The PDK used here is ASAP7 with modified .lib files: the timing, capacitance and power values were changed, while the .lef, .gds and wire RC files are unchanged. All results below are for the modified .lib, and differ from what the original PDK gives.

### src/rtl/nes_mem_pkg.sv
// nes_mem_pkg: shared SRAM widths and access-sequencer state encoding.
package nes_mem_pkg;

    localparam int SRAM_ADDR_W = 18;
    localparam int SRAM_DATA_W = 16;

    typedef enum logic [1:0] {
        ST_IDLE,
        ST_SETUP,
        ST_STROBE,
        ST_DONE
    } state_t;

endpackage

### src/rtl/rr_arb2.sv
// rr_arb2: combinational two-way grant, round-robin or p0 fixed priority.
module rr_arb2 #(
    parameter bit PRIO0 = 1'b0
) (
    input  logic [1:0] i_req,
    input  logic       i_last_grant,
    output logic       o_grant
);

    // Contention only matters when p1 asks and priority is not fixed.
    always_comb o_grant = (PRIO0 || !i_req[1]) ? !i_req[0] : (i_req[0] ? !i_last_grant : 1'b1);

endmodule

### src/rtl/sram_arbiter.sv
// sram_arbiter: two-client SRAM arbiter issuing registered setup/strobe/hold
// sequences, with per-port read data and a one-cycle completion ack.
module sram_arbiter
    import nes_mem_pkg::*;
#(
    parameter int ADDR_W = SRAM_ADDR_W,
    parameter int DATA_W = SRAM_DATA_W,
    parameter bit PRIO0  = 1'b0
) (
    input  logic              clk,
    input  logic              reset,
    input  logic              p0_req,
    input  logic              p0_we,
    input  logic [ADDR_W-1:0] p0_addr,
    input  logic [DATA_W-1:0] p0_wdata,
    output logic              p0_ack,
    output logic [DATA_W-1:0] p0_rdata,
    input  logic              p1_req,
    input  logic              p1_we,
    input  logic [ADDR_W-1:0] p1_addr,
    input  logic [DATA_W-1:0] p1_wdata,
    output logic              p1_ack,
    output logic [DATA_W-1:0] p1_rdata,
    output logic              sram_read,
    output logic              sram_write,
    output logic [ADDR_W-1:0] sram_address,
    output logic [DATA_W-1:0] sram_data_write,
    input  logic [DATA_W-1:0] sram_data_read,
    output logic              busy
);

    state_t r_state;
    logic   r_we;
    logic   r_gnt;
    logic   r_last;
    logic   w_grant;

    rr_arb2 #(.PRIO0(PRIO0)) u_arb (
        .i_req       ({p1_req, p0_req}),
        .i_last_grant(r_last),
        .o_grant     (w_grant)
    );

    always_ff @(posedge clk or posedge reset) begin
        if (reset) begin
            r_state         <= ST_IDLE;
            r_we            <= 1'b0;
            r_gnt           <= 1'b0;
            r_last          <= 1'b1;
            sram_read       <= 1'b0;
            sram_write      <= 1'b0;
            sram_address    <= '0;
            sram_data_write <= '0;
            p0_ack          <= 1'b0;
            p1_ack          <= 1'b0;
            p0_rdata        <= '0;
            p1_rdata        <= '0;
            busy            <= 1'b0;
        end else begin
            case (r_state)
                ST_IDLE: begin
                    if (p0_req || p1_req) begin
                        r_gnt           <= w_grant;
                        r_last          <= w_grant;
                        r_we            <= w_grant ? p1_we : p0_we;
                        sram_address    <= w_grant ? p1_addr : p0_addr;
                        sram_data_write <= w_grant ? p1_wdata : p0_wdata;
                        busy            <= 1'b1;
                        r_state         <= ST_SETUP;
                    end
                end
                ST_SETUP: begin
                    sram_read  <= !r_we;
                    sram_write <= r_we;
                    r_state    <= ST_STROBE;
                end
                ST_STROBE: begin
                    // Data is captured while OE is still low, at the strobe's closing edge.
                    if (!r_we && !r_gnt) p0_rdata <= sram_data_read;
                    if (!r_we && r_gnt) p1_rdata <= sram_data_read;
                    sram_read  <= 1'b0;
                    sram_write <= 1'b0;
                    p0_ack     <= !r_gnt;
                    p1_ack     <= r_gnt;
                    r_state    <= ST_DONE;
                end
                ST_DONE: begin
                    p0_ack  <= 1'b0;
                    p1_ack  <= 1'b0;
                    busy    <= 1'b0;
                    r_state <= ST_IDLE;
                end
                default: r_state <= ST_IDLE;
            endcase
        end
    end

endmodule

### config.mk
export PLATFORM = asap7
export DESIGN_NAME = sram_arbiter
export DESIGN_NICKNAME = d
export VERILOG_FILES = /design/src/rtl/nes_mem_pkg.sv /design/src/rtl/rr_arb2.sv /design/src/rtl/sram_arbiter.sv
export SDC_FILE = /design/constraint.sdc
export NUM_CORES = 1
export LEC_CHECK = 0
export ABC_AREA = 1
export BUFFER_PORTS_ARGS = -buffer_cell BUFx4_ASAP7_75t_R
export CAP_MARGIN = 10
export CORE_MARGIN = 2
export CORE_UTILIZATION = 30
export CORNER = TC
export DETAILED_ROUTE_END_ITERATION = 16
export MAX_ROUTING_LAYER = M5
export RECOVER_POWER = 25
export SLEW_MARGIN = 20
export SYNTH_ARGS = -nofsm -noshare
export SYNTH_HDL_FRONTEND = slang
export SYNTH_SLANG_ARGS = --single-unit
export TC_NLDM_LIB_FILES = /design/modified/asap7sc7p5t_AO_RVT_TT_nldm_211120.lib /design/modified/asap7sc7p5t_INVBUF_RVT_TT_nldm_220122.lib /design/modified/asap7sc7p5t_OA_RVT_TT_nldm_211120.lib /design/modified/asap7sc7p5t_SIMPLE_RVT_TT_nldm_211120.lib /design/modified/asap7sc7p5t_SEQ_RVT_TT_nldm_220123.lib
### constraint.sdc
# times in ps, capacitances in fF
create_clock -name clk -period 748 [get_ports clk]
set_input_delay 112.2 -clock clk [delete_from_list [all_inputs] [get_ports clk]]
set_output_delay 112.2 -clock clk [all_outputs]
set_load 5 [all_outputs]
### asap7_excerpts/config.mk
# From asap7/config.mk (excerpt)
# A value set with ?= is a default, which the design's own settings replace.
export DONT_USE_CELLS          = *x1p*_ASAP7* *xp*_ASAP7*
export DONT_USE_CELLS          += SDF* ICG*
export IO_PLACER_H             ?= M4
export IO_PLACER_V             ?= M5
export MIN_ROUTING_LAYER       ?= M2
export MIN_CLK_ROUTING_LAYER   ?= M4
export MAX_ROUTING_LAYER       ?= M7
### asap7_excerpts/tech.lef
# From asap7/lef/asap7_tech_1x_201209.lef (excerpt)
LAYER M1
  TYPE ROUTING ;
  DIRECTION VERTICAL ;
  PITCH 0.036 ;
  WIDTH 0.018 ;
END M1
LAYER M2
  TYPE ROUTING ;
  DIRECTION HORIZONTAL ;
  WIDTH 0.018 ;
  PITCH 0.045 0.036 ;
END M2
LAYER M3
  TYPE ROUTING ;
  DIRECTION VERTICAL ;
  PITCH 0.036 ;
  WIDTH 0.018 ;
END M3
LAYER M4
  TYPE ROUTING ;
  DIRECTION HORIZONTAL ;
  PITCH 0.048 ;
  WIDTH 0.024 ;
END M4
LAYER M5
  TYPE ROUTING ;
  DIRECTION VERTICAL ;
  PITCH 0.048 ;
  WIDTH 0.024 ;
END M5
LAYER M6
  TYPE ROUTING ;
  DIRECTION HORIZONTAL ;
  PITCH 0.064 ;
  WIDTH 0.032 ;
END M6
LAYER M7
  TYPE ROUTING ;
  DIRECTION VERTICAL ;
  PITCH 0.064 ;
  WIDTH 0.032 ;
  TYPE ROUTING ;
  DIRECTION VERTICAL ;
END M7
# From asap7/lef/asap7sc7p5t_28_R_1x_220121a.lef (excerpt)
SITE asap7sc7p5t
  CLASS CORE ;
  SIZE 0.054 BY 0.270 ;
END asap7sc7p5t
### asap7_excerpts/setRC.tcl
# From asap7/setRC.tcl (excerpt)
# Resistance in kohm and capacitance in fF, per um of wire. Final timing uses extracted values instead.
set_layer_rc -layer M2 -resistance 4.62311E-02 -capacitance 1.84542E-01
set_layer_rc -layer M3 -resistance 3.63251E-02 -capacitance 1.53955E-01
set_layer_rc -layer M4 -resistance 2.03083E-02 -capacitance 1.89434E-01
set_layer_rc -layer M5 -resistance 1.93005E-02 -capacitance 1.71593E-01
set_layer_rc -layer M6 -resistance 1.18619E-02 -capacitance 1.76146E-01
set_layer_rc -layer M7 -resistance 1.25311E-02 -capacitance 1.47030E-01
set_wire_rc -signal -resistance 3.23151E-02 -capacitance 1.73323E-01
set_wire_rc -clock -resistance 5.13971E-02 -capacitance 1.44549E-01
### asap7_excerpts/modified/cells.lib
/* modified .lib: these are not the original PDK's values */
/* An excerpt, not the whole library; the values are the modified ones that the flow read. Cells:
   for some kinds of gate, the type with the most total area after synthesis. It also covers part of
   the worst setup path after synthesis. Some of that path's arcs have their delay table, with only
   the index points near the path's slews and loads. Of an arc's conditions, only those that set its
   delay on the path are kept. The other tables are samples, cut to their first index points. Units
   and nominal conditions, the same in each file, are given once. Other cells, attributes and tables
   are omitted. */
/* /design/modified/asap7sc7p5t_AO_RVT_TT_nldm_211120.lib (modified) */
library (asap7sc7p5t_AO_RVT_TT_nldm_211120) {
  delay_model : table_lookup;
  capacitive_load_unit (1,ff);
  leakage_power_unit : "1pW";
  time_unit : "1ps";
  voltage_unit : "1V";
  input_threshold_pct_fall : 50;
  input_threshold_pct_rise : 50;
  nom_voltage : 0.7;
  output_threshold_pct_fall : 50;
  output_threshold_pct_rise : 50;
  slew_lower_threshold_pct_fall : 10;
  slew_lower_threshold_pct_rise : 10;
  slew_upper_threshold_pct_fall : 90;
  slew_upper_threshold_pct_rise : 90;
  lu_table_template (delay_template_7x7_x1) {
    variable_1 : input_net_transition;
    variable_2 : total_output_net_capacitance;
  }
  power_lut_template (power_template_7x7_x1) {
    variable_1 : input_transition_time;
    variable_2 : total_output_net_capacitance;
  }
  cell (AOI21x1_ASAP7_75t_R) {
    area : 0.11664;
    leakage_power () {
      value : 213.291;
    }
    pin (Y) {
      direction : output;
      function : "(!A1 * !B) + (!A2 * !B)";
      timing () {
        related_pin : "A2";
        timing_sense : negative_unate;
        timing_type : combinational;
        cell_fall (delay_template_7x7_x1) {
          index_1 ("20, 40");
          index_2 ("0.36, 0.72, 1.44, 2.88");
          values ( \
            "9.00555, 10.1974, 12.4261, 16.4617", \
            "11.403, 12.9091, 15.6048, 20.3044" \
          );
        }
      }
      timing () {
        related_pin : "B";
        timing_sense : negative_unate;
        timing_type : combinational;
        when : "(A1 * !A2)";
        cell_rise (delay_template_7x7_x1) {
          index_1 ("20, 40, 80");
          index_2 ("0.36, 0.72");
          values ( \
            "12.1617, 13.839", \
            "15.659, 17.8281", \
            "20.1857, 23.1559" \
          );
        }
      }
      internal_power () {
        related_pin : "B";
        when : "(!A1 * !A2)";
        rise_power (power_template_7x7_x1) {
          index_1 ("5, 10");
          index_2 ("0.36, 0.72, 1.44");
          values ( \
            "0.286632, 0.291093, 0.296535", \
            "0.280141, 0.285688, 0.290706" \
          );
        }
      }
    }
    pin (A1) {
      direction : input;
      capacitance : 0.912266;
    }
    pin (A2) {
      direction : input;
      capacitance : 0.789897;
    }
    pin (B) {
      direction : input;
      capacitance : 0.930183;
    }
  }
}
/* /design/modified/asap7sc7p5t_INVBUF_RVT_TT_nldm_220122.lib (modified) */
library (asap7sc7p5t_INVBUF_RVT_TT_nldm_211120) {
  lu_table_template (delay_template_7x7_x1) {
    variable_1 : input_net_transition;
    variable_2 : total_output_net_capacitance;
  }
  power_lut_template (power_template_7x7_x1) {
    variable_1 : input_transition_time;
    variable_2 : total_output_net_capacitance;
  }
  cell (BUFx2_ASAP7_75t_R) {
    area : 0.0729;
    leakage_power () {
      value : 139.155;
    }
    pin (Y) {
      direction : output;
      function : "A";
      timing () {
        related_pin : "A";
        timing_sense : positive_unate;
        timing_type : combinational;
        cell_rise (delay_template_7x7_x1) {
          index_1 ("10, 20");
          index_2 ("5.76, 11.52");
          values ( \
            "27.8133, 39.0906", \
            "30.9044, 42.1791" \
          );
        }
      }
    }
    pin (A) {
      direction : input;
      capacitance : 0.486194;
    }
  }
  cell (BUFx3_ASAP7_75t_R) {
    area : 0.08748;
    pin (Y) {
      direction : output;
      function : "A";
      timing () {
        related_pin : "A";
        timing_sense : positive_unate;
        timing_type : combinational;
        cell_rise (delay_template_7x7_x1) {
          index_1 ("5, 10, 20");
          index_2 ("2.88, 5.76");
          values ( \
            "17.3881, 21.525", \
            "19.113, 23.2474", \
            "22.3152, 26.4218" \
          );
        }
      }
    }
    pin (A) {
      direction : input;
      capacitance : 0.572927;
    }
  }
  cell (INVx1_ASAP7_75t_R) {
    area : 0.04374;
    leakage_power () {
      value : 50.6472;
    }
    pin (Y) {
      direction : output;
      function : "!A";
      timing () {
        related_pin : "A";
        timing_sense : negative_unate;
        timing_type : combinational;
        cell_rise (delay_template_7x7_x1) {
          index_1 ("40, 80, 160");
          index_2 ("1.44, 2.88");
          values ( \
            "32.2898, 44.0483", \
            "43.8723, 60.4355", \
            "59.7553, 82.7752" \
          );
        }
      }
      internal_power () {
        related_pin : "A";
        rise_power (power_template_7x7_x1) {
          index_1 ("5, 10, 20");
          index_2 ("0.72, 1.44, 2.88");
          values ( \
            "0.10334, 0.106043, 0.10787", \
            "0.0988014, 0.101352, 0.102133", \
            "0.0972102, 0.0988227, 0.102028" \
          );
        }
      }
    }
    pin (A) {
      direction : input;
      capacitance : 0.477345;
    }
  }
}
/* /design/modified/asap7sc7p5t_OA_RVT_TT_nldm_211120.lib (modified) */
library (asap7sc7p5t_OA_RVT_TT_nldm_211120) {
  lu_table_template (delay_template_7x7_x1) {
    variable_1 : input_net_transition;
    variable_2 : total_output_net_capacitance;
  }
  cell (OAI21x1_ASAP7_75t_R) {
    area : 0.11664;
    leakage_power () {
      value : 120.473;
    }
    pin (Y) {
      direction : output;
      function : "(!A1 * !A2) + (!B)";
      timing () {
        related_pin : "A1";
        timing_sense : negative_unate;
        timing_type : combinational;
        cell_rise (delay_template_7x7_x1) {
          index_1 ("5, 10, 20");
          index_2 ("0.72, 1.44, 2.88");
          values ( \
            "13.2244, 16.8722, 24.1116", \
            "15.1662, 18.8506, 26.1357", \
            "19.1939, 23.0694, 30.3799" \
          );
        }
      }
    }
    pin (A1) {
      direction : input;
      capacitance : 1.17914;
    }
    pin (A2) {
      direction : input;
      capacitance : 1.00965;
    }
    pin (B) {
      direction : input;
      capacitance : 1.32573;
    }
  }
}
/* /design/modified/asap7sc7p5t_SIMPLE_RVT_TT_nldm_211120.lib (modified) */
library (asap7sc7p5t_SIMPLE_RVT_TT_nldm_211120) {
  lu_table_template (delay_template_7x7_x1) {
    variable_1 : input_net_transition;
    variable_2 : total_output_net_capacitance;
  }
  cell (AND3x1_ASAP7_75t_R) {
    area : 0.08748;
    leakage_power () {
      value : 102.775;
    }
    pin (Y) {
      direction : output;
      function : "(A * B * C)";
      timing () {
        related_pin : "A";
        timing_sense : positive_unate;
        timing_type : combinational;
        cell_rise (delay_template_7x7_x1) {
          index_1 ("40, 80, 160");
          index_2 ("0.72, 1.44, 2.88");
          values ( \
            "30.3192, 34.0739, 40.4822", \
            "36.7765, 40.5387, 46.9995", \
            "45.8915, 49.7885, 56.3313" \
          );
        }
      }
    }
    pin (A) {
      direction : input;
      capacitance : 0.636935;
    }
    pin (B) {
      direction : input;
      capacitance : 0.597256;
    }
    pin (C) {
      direction : input;
      capacitance : 0.596473;
    }
  }
  cell (NAND2x2_ASAP7_75t_R) {
    area : 0.1458;
    leakage_power () {
      value : 217.14;
    }
    pin (Y) {
      direction : output;
      function : "(!A) + (!B)";
      timing () {
        related_pin : "A";
        timing_sense : negative_unate;
        timing_type : combinational;
        cell_rise (delay_template_7x7_x1) {
          index_1 ("5, 10, 20");
          index_2 ("1.44, 2.88");
          values ( \
            "15.3589, 19.8827", \
            "17.8822, 22.3443", \
            "23.3127, 27.8481" \
          );
        }
      }
    }
    pin (A) {
      direction : input;
      capacitance : 1.53764;
    }
    pin (B) {
      direction : input;
      capacitance : 1.63162;
    }
  }
  cell (NOR2x1_ASAP7_75t_R) {
    area : 0.08748;
    leakage_power () {
      value : 96.8341;
    }
    pin (Y) {
      direction : output;
      function : "(!A * !B)";
      timing () {
        related_pin : "A";
        timing_sense : negative_unate;
        timing_type : combinational;
        cell_rise (delay_template_7x7_x1) {
          index_1 ("5, 10, 20");
          index_2 ("0.72, 1.44");
          values ( \
            "14.2441, 18.55", \
            "16.5517, 20.8917", \
            "20.2157, 25.0449" \
          );
        }
      }
    }
    pin (A) {
      direction : input;
      capacitance : 1.01137;
    }
    pin (B) {
      direction : input;
      capacitance : 1.02735;
    }
  }
  cell (OR2x2_ASAP7_75t_R) {
    area : 0.08748;
    leakage_power () {
      value : 147.182;
    }
    pin (Y) {
      direction : output;
      function : "(A) + (B)";
      timing () {
        related_pin : "A";
        timing_sense : positive_unate;
        timing_type : combinational;
        cell_rise (delay_template_7x7_x1) {
          index_1 ("5, 10, 20");
          index_2 ("1.44, 2.88, 5.76");
          values ( \
            "17.5687, 20.7722, 26.5029", \
            "19.2439, 22.4625, 28.1959", \
            "22.4414, 25.6185, 31.3495" \
          );
        }
      }
    }
    pin (A) {
      direction : input;
      capacitance : 0.440844;
    }
    pin (B) {
      direction : input;
      capacitance : 0.453065;
    }
  }
  cell (TIEHIx1_ASAP7_75t_R) {
    area : 0.04374;
    leakage_power () {
      value : 1.22757;
    }
    pin (H) {
      direction : output;
      function : "1";
    }
  }
}
/* /design/modified/asap7sc7p5t_SEQ_RVT_TT_nldm_220123.lib (modified) */
library (asap7sc7p5t_SEQ_RVT_TT_nldm_220123) {
  lu_table_template (delay_template_7x7) {
    variable_1 : input_net_transition;
    variable_2 : total_output_net_capacitance;
  }
  power_lut_template (passive_power_template_7x1) {
    variable_1 : input_transition_time;
  }
  cell (DFFASRHQNx1_ASAP7_75t_R) {
    area : 0.37908;
    leakage_power () {
      value : 519.399;
    }
    pin (QN) {
      direction : output;
      function : "IQN";
      timing () {
        related_pin : "CLK";
        timing_sense : non_unate;
        timing_type : rising_edge;
        cell_fall (delay_template_7x7) {
          index_1 ("5, 10, 20");
          index_2 ("2.88, 5.76");
          values ( \
            "92.7582, 111.291", \
            "95.1447, 113.677", \
            "99.7826, 118.318" \
          );
        }
      }
    }
    pin (CLK) {
      direction : input;
      capacitance : 0.513818;
      internal_power () {
        when : "(!D * !RESETN * !SETN * !QN)";
        rise_power (passive_power_template_7x1) {
          index_1 ("5, 10, 20");
          values ( \
            "0.304396, 0.301083, 0.29552" \
          );
        }
      }
    }
    pin (D) {
      direction : input;
      capacitance : 0.623464;
    }
    pin (RESETN) {
      direction : input;
      capacitance : 0.821167;
    }
    pin (SETN) {
      direction : input;
      capacitance : 1.19819;
    }
    ff (IQN,IQNN) {
      clear : "!SETN";
      clocked_on : "CLK";
      next_state : "!D";
      preset : "!RESETN";
    }
  }
}
Results with the modified .lib:
# After elaboration in Yosys (flattened, before gate mapping)
# Cells that the tools add are included.
# totals
reg_bits,76
input_bits,90
memories,0
ram_bits,0
rom_bits,0
out_inout_bits,71
latch_bits,0
elab_cells,45
# op_classes
n_reduce_logical,15
mul,0
n_eq_ne,4
bitwise_logic,0
n_lt_le_gt_ge,0
div_mod_pow,0
mux,13
shifts,0
addsub,0
# ops
cell,count
$mux 18,1
$mux 16,1
$pmux 1 s2,5
$pmux 2 s4,1
$reduce_and 2->1,4
$reduce_bool 2->1,3
$eq 2x2->1 const B,2
$logic_not 1->1,4
$mux 1,4
$eq 2x1->1 const B,1
$logic_and 1x1->1,2
$logic_not 2->1,1
$mux 2,1
$ne 2x2->1 const B,1
$logic_or 1x1->1,1

# Logic depth before layout (Yosys ltp)
# logic_depth
depth_word,4
depth_mapped,6
ltp_nobuf,5

# Hierarchy
# Synthesis repeated with hierarchy kept, for this count alone.
# unflattened
hier_cells,434
area_unflattened_um2,61.980
# modules_own_cells
mod,cells_per_inst,seq_area_each_um2,area_per_inst_um2,instances
sram_arbiter,431,28.810,61.775,1
rr_arb2,3,0.000,0.204,1

# Worst setup path after synthesis
# Ideal clock, no wire load.
# synth_path
path_kind,flip-flop to flip-flop
from,register r_state[1]
to,register p1_rdata[0]
n_path_buf,2
t_required_ps,714.6
synth_period_minus_slack_ps,299.1
slack_ps,448.9
arrival_ps,265.7
stages_incl_launch_ff,7
setup_time_ps,33.4
cell_sequence,DFFASRHQNx1 > INVx1 > AND3x1 > BUFx3 > BUFx2 > AOI21x1 > AOI21x1
# synth_via
elab_chain_cells,2
# synth_lines
element,line_no,text
"start, declared",sram_arbiter.sv:32,state_t r_state;
"start signal, assigned",sram_arbiter.sv:46,r_state <= ST_IDLE;
"start signal, assigned",sram_arbiter.sv:69,r_state <= ST_SETUP;
"start signal, assigned",sram_arbiter.sv:75,r_state <= ST_STROBE;
$eq 2x2->1,sram_arbiter.sv:60,case (r_state)
$reduce_and 2->1 (no line),-,
"end signal, assigned",sram_arbiter.sv:80,if (!r_we && r_gnt) p1_rdata <= sram_data_read;
"end, declared",sram_arbiter.sv:23,"output logic [DATA_W-1:0] p1_rdata,"
# No other way between the ends.
# A chain may end at the register's enable or synchronous reset.

# Use of the excerpt's cells after synthesis
# synth_cells_by_type
cell,count,area_um2
DFFASRHQNx1,76,28.810
AOI21x1,173,20.179
INVx1,165,7.217
BUFx2,26,1.895
BUFx3,7,0.612
AND3x1,5,0.437
OR2x2,2,0.175
NAND2x2,1,0.146
OAI21x1,1,0.117
NOR2x1,1,0.087
TIEHIx1,1,0.044
types not in the excerpt (7),49,7.596
all cells,507,67.316

# Slew, load and delay along the worst setup path after synthesis
# Ideal clock, no wire load.
# synth_launch
path_kind,flip-flop to flip-flop
launch_clk_at_ps,0.0
# synth_arcs
cell,pins,edges,in_slew_ps,fanout,output_load_fF,cell_delay_ps
DFFASRHQNx1,CLK->QN,rise->fall,0.0,7,4.06,98.0
INVx1,A->Y,fall->rise,63.0,4,2.49,49.5
AND3x1,A->Y,rise->rise,58.0,1,0.57,32.4
BUFx3,A->Y,rise->rise,12.5,7,5.34,23.4
BUFx2,A->Y,rise->rise,19.4,10,7.90,34.9
AOI21x1,A2->Y,rise->fall,37.4,1,0.93,13.3
AOI21x1,B->Y,fall->rise,23.4,1,0.62,14.0
# synth_path_end
arrival_ps,265.7
t_required_ps,714.6
slack_ps,448.9

Results with the modified .lib:
==> run metrics <==
status=finished with violations; failing checks=slew limit; wire length on M4=255 microns; crit start category=input pin; pwr/cell area=9280 mW/mm^2; min-delay src=p1_wdata[14]; Placed Area=88.0 sq um; post-route clock period utilization=0.575; Sequential Power Share=0.303; CP arrival=530 ps; VDD IR max=2.30 mV; Post-CTS Resized=0; Most used DFF post-synth=DFFASRHQNx1; vias in the first global route=4985; worst-skew pair later-pin latency=63 ps; Final Hold Fails=0; Final ANT Viol Nets=0; Initial Util=0.310; Layout area overhead=34.1%; Worst Hold Class=in -> reg; CTS clk-pin slew, worst paths=27 ps; NetSw=0.349 mW; number of I/O port buffers=between 150 and 200; CP Data Required Time=848 ps; Hold Path Depth=3; Setup Crit Path Kind=in -> async; Sw Ratio=0.416; internal power=0.489 mW; Final Instance Area=90.3 sq um; I/O pin count=roughly 160; CTS Buf Count=9; r2r endpoint=sram_address[16]; skew final=4.17 ps; syn_area_per_cell=0.133 sq um; Die Y=19.0 microns; layout cell share with drive strength beyond 1=0.265; max_slew headroom=-0.652; max-cap violation count=0; Static Leakage=around 80 nW; die width=19.0 microns; R2R depth=5; Routed WL per cell=2.09 microns; flops & latches, synth=76; Pwr Total=0.838 mW; Register-to-Register Setup Slack=331 ps; RSZ-0062 raised after global routing=no; CTS tree=built; area of the die=360 sq um; final net count=approximately 800; largest net degree at the start of global routing=42; vias per cell=5.97; Synth Cell Area=67.3 sq um; Combinational Power Share=0.568; Crit Path Max Fanout=41; clock root cell=BUFx4; Slew Viols, Final=37; H-tree Lvls=3; vias post-DR=5009; Detailed Route WL=1750 microns; crit-path cells=BUFx4, INVx1, BUFx2; fin crit period=430 ps; Post-CTS Setup Inserts=0; clock power share=0.129; first-pass GRT wire length=2720 microns; DRT Pass-1 Iters=3; final setup fails=0; core area=about 220 sq um; diodes inserted=0; M2 wire length=658 microns; Max stage delay on crit path=219 ps; Final GP Congestion=0.609; RR Startpoint=r_state[0]; library cells used by synthesis=18; initial DRC count=68; async set-or-reset flop fraction in the synthesized netlist=1.00; GRT Util Overall=0.0772; cts hold-fix bufs=0; critical path's slowest cell=INVx1; Site Rows=between 50 and 60; register area share after synthesis=0.428; CTS Sinks=76; Worst Hold End=sram_data_write[14]; Worst setup EP type=asynchronous set/reset pin; GR Overflow Total=0; final setup TNS=0 ps; fillers=approximately 1100; DR DRC count=0; clk buf depth=2; yosys warns=1; hold_ws=approximately 64 ps; Max Freq=approximately 2.3 GHz; cells after synthesis=507; Least-Margin Pin Slew=between 500 and 600 ps; Final HPWL DP=1400 microns; M3 wire length=roughly 770 microns
-- per-stage QoR --
stage | worst slack, ps | cells | util
after detailed placement | 302 | 823 | 0.405
after CTS | 338 | 839 | 0.416
after global routing | 291 | 839 | 0.416
after global placement | 305 | 823 | 0.405
final | 318 | 839 | 0.416
after floorplan | 88.7 | 582 | -
-- routing by layer --
metal | share of wire | GRT usage
M7 | 0 | -
M6 | 0 | -
M5 | 0.041 | 0.0198
M4 | 0.15 | 0.0447
M3 | 0.44 | 0.105
M2 | 0.38 | 0.124
-- state kept, by name, indices dropped and copies added, names as in the netlist --
register         count
p0_rdata            16
busy                 1
sram_address        18
r_state              2
p1_rdata            16
sram_data_write     16
p1_ack               1
p0_ack               1
r_we                 1
r_gnt                1
r_last               1
sram_write           1
sram_read            1
-- cell usage in the layout (no fill, tap or decap), types with 2 or more instances in the layout --
master       netlist  layout
BUFx6f             3       2
TIEHIx1            1      76
AND3x1             5       5
BUFx4              0     169
BUFx3              7       8
INVx1            165     165
OR2x2              2       2
AND2x4             2       2
AOI211x1          35      35
INVx2              2       2
AO21x1             5       5
DFFASRHQNx1       76      76
AOI21x1          173     173
BUFx16f            0       2
-- power by group through the flow --
stage	Clock [mW]	Combinational, mW	Sequential (mW)
detailed placement	0	0.483	0.259
floorplan	0	0.341	0.256
global placement	0	0.479	0.259
CTS	0.110	0.484	0.254
finish	0.108	0.476	0.254
global route	0.114	0.503	0.257
-- critical path, delay by kind of cell --
kind	cells	cell delay, ps
buf+inv	3	381
-- cells by family after synthesis --
logic type      after synthesis  share of synthesized area
compound gates              215                      0.400
buf+inv                     203                      0.153
simple gates                 12                     0.0182
flops                        76                      0.428
other cells                   1                   0.000650
-- final cells by class --
type                    count  area (sq um)  area share
clock buffers              13          1.85      0.0205
well taps                 108          3.15      0.0349
inverters                 167          7.33      0.0812
multi-input cells         227          28.2       0.312
flip-flops and latches     76          28.8       0.319
tie cells                  76          3.32      0.0368
repair buffers            169          17.1       0.189
clock inverters             3         0.539     0.00597
-- worst max path at each step --
stage	slack (ps)	cells past startpoint	startpoint	end
after CTS	338	5	r_state[0]	sram_data_write[2]
after detailed placement	302	7	p1_req	r_last
after floorplan	89	1	reset	r_last
after global placement	305	7	p1_req	r_last
final	318	3	reset	r_state[1]
after global routing	291	3	reset	r_we
-- cells in the mapped netlist (all sizes together), types with 2 or more instances --
master / n / area [sq um]
AND2: 3 / 0.379
BUF: 36 / 2.95
DFFASRHQN: 76 / 28.8
OR2: 2 / 0.175
AOI211: 35 / 6.12
AO21: 5 / 0.437
INV: 167 / 7.33
AOI21: 173 / 20.2
AND3: 5 / 0.437
(Power assumes the default switching activity.)
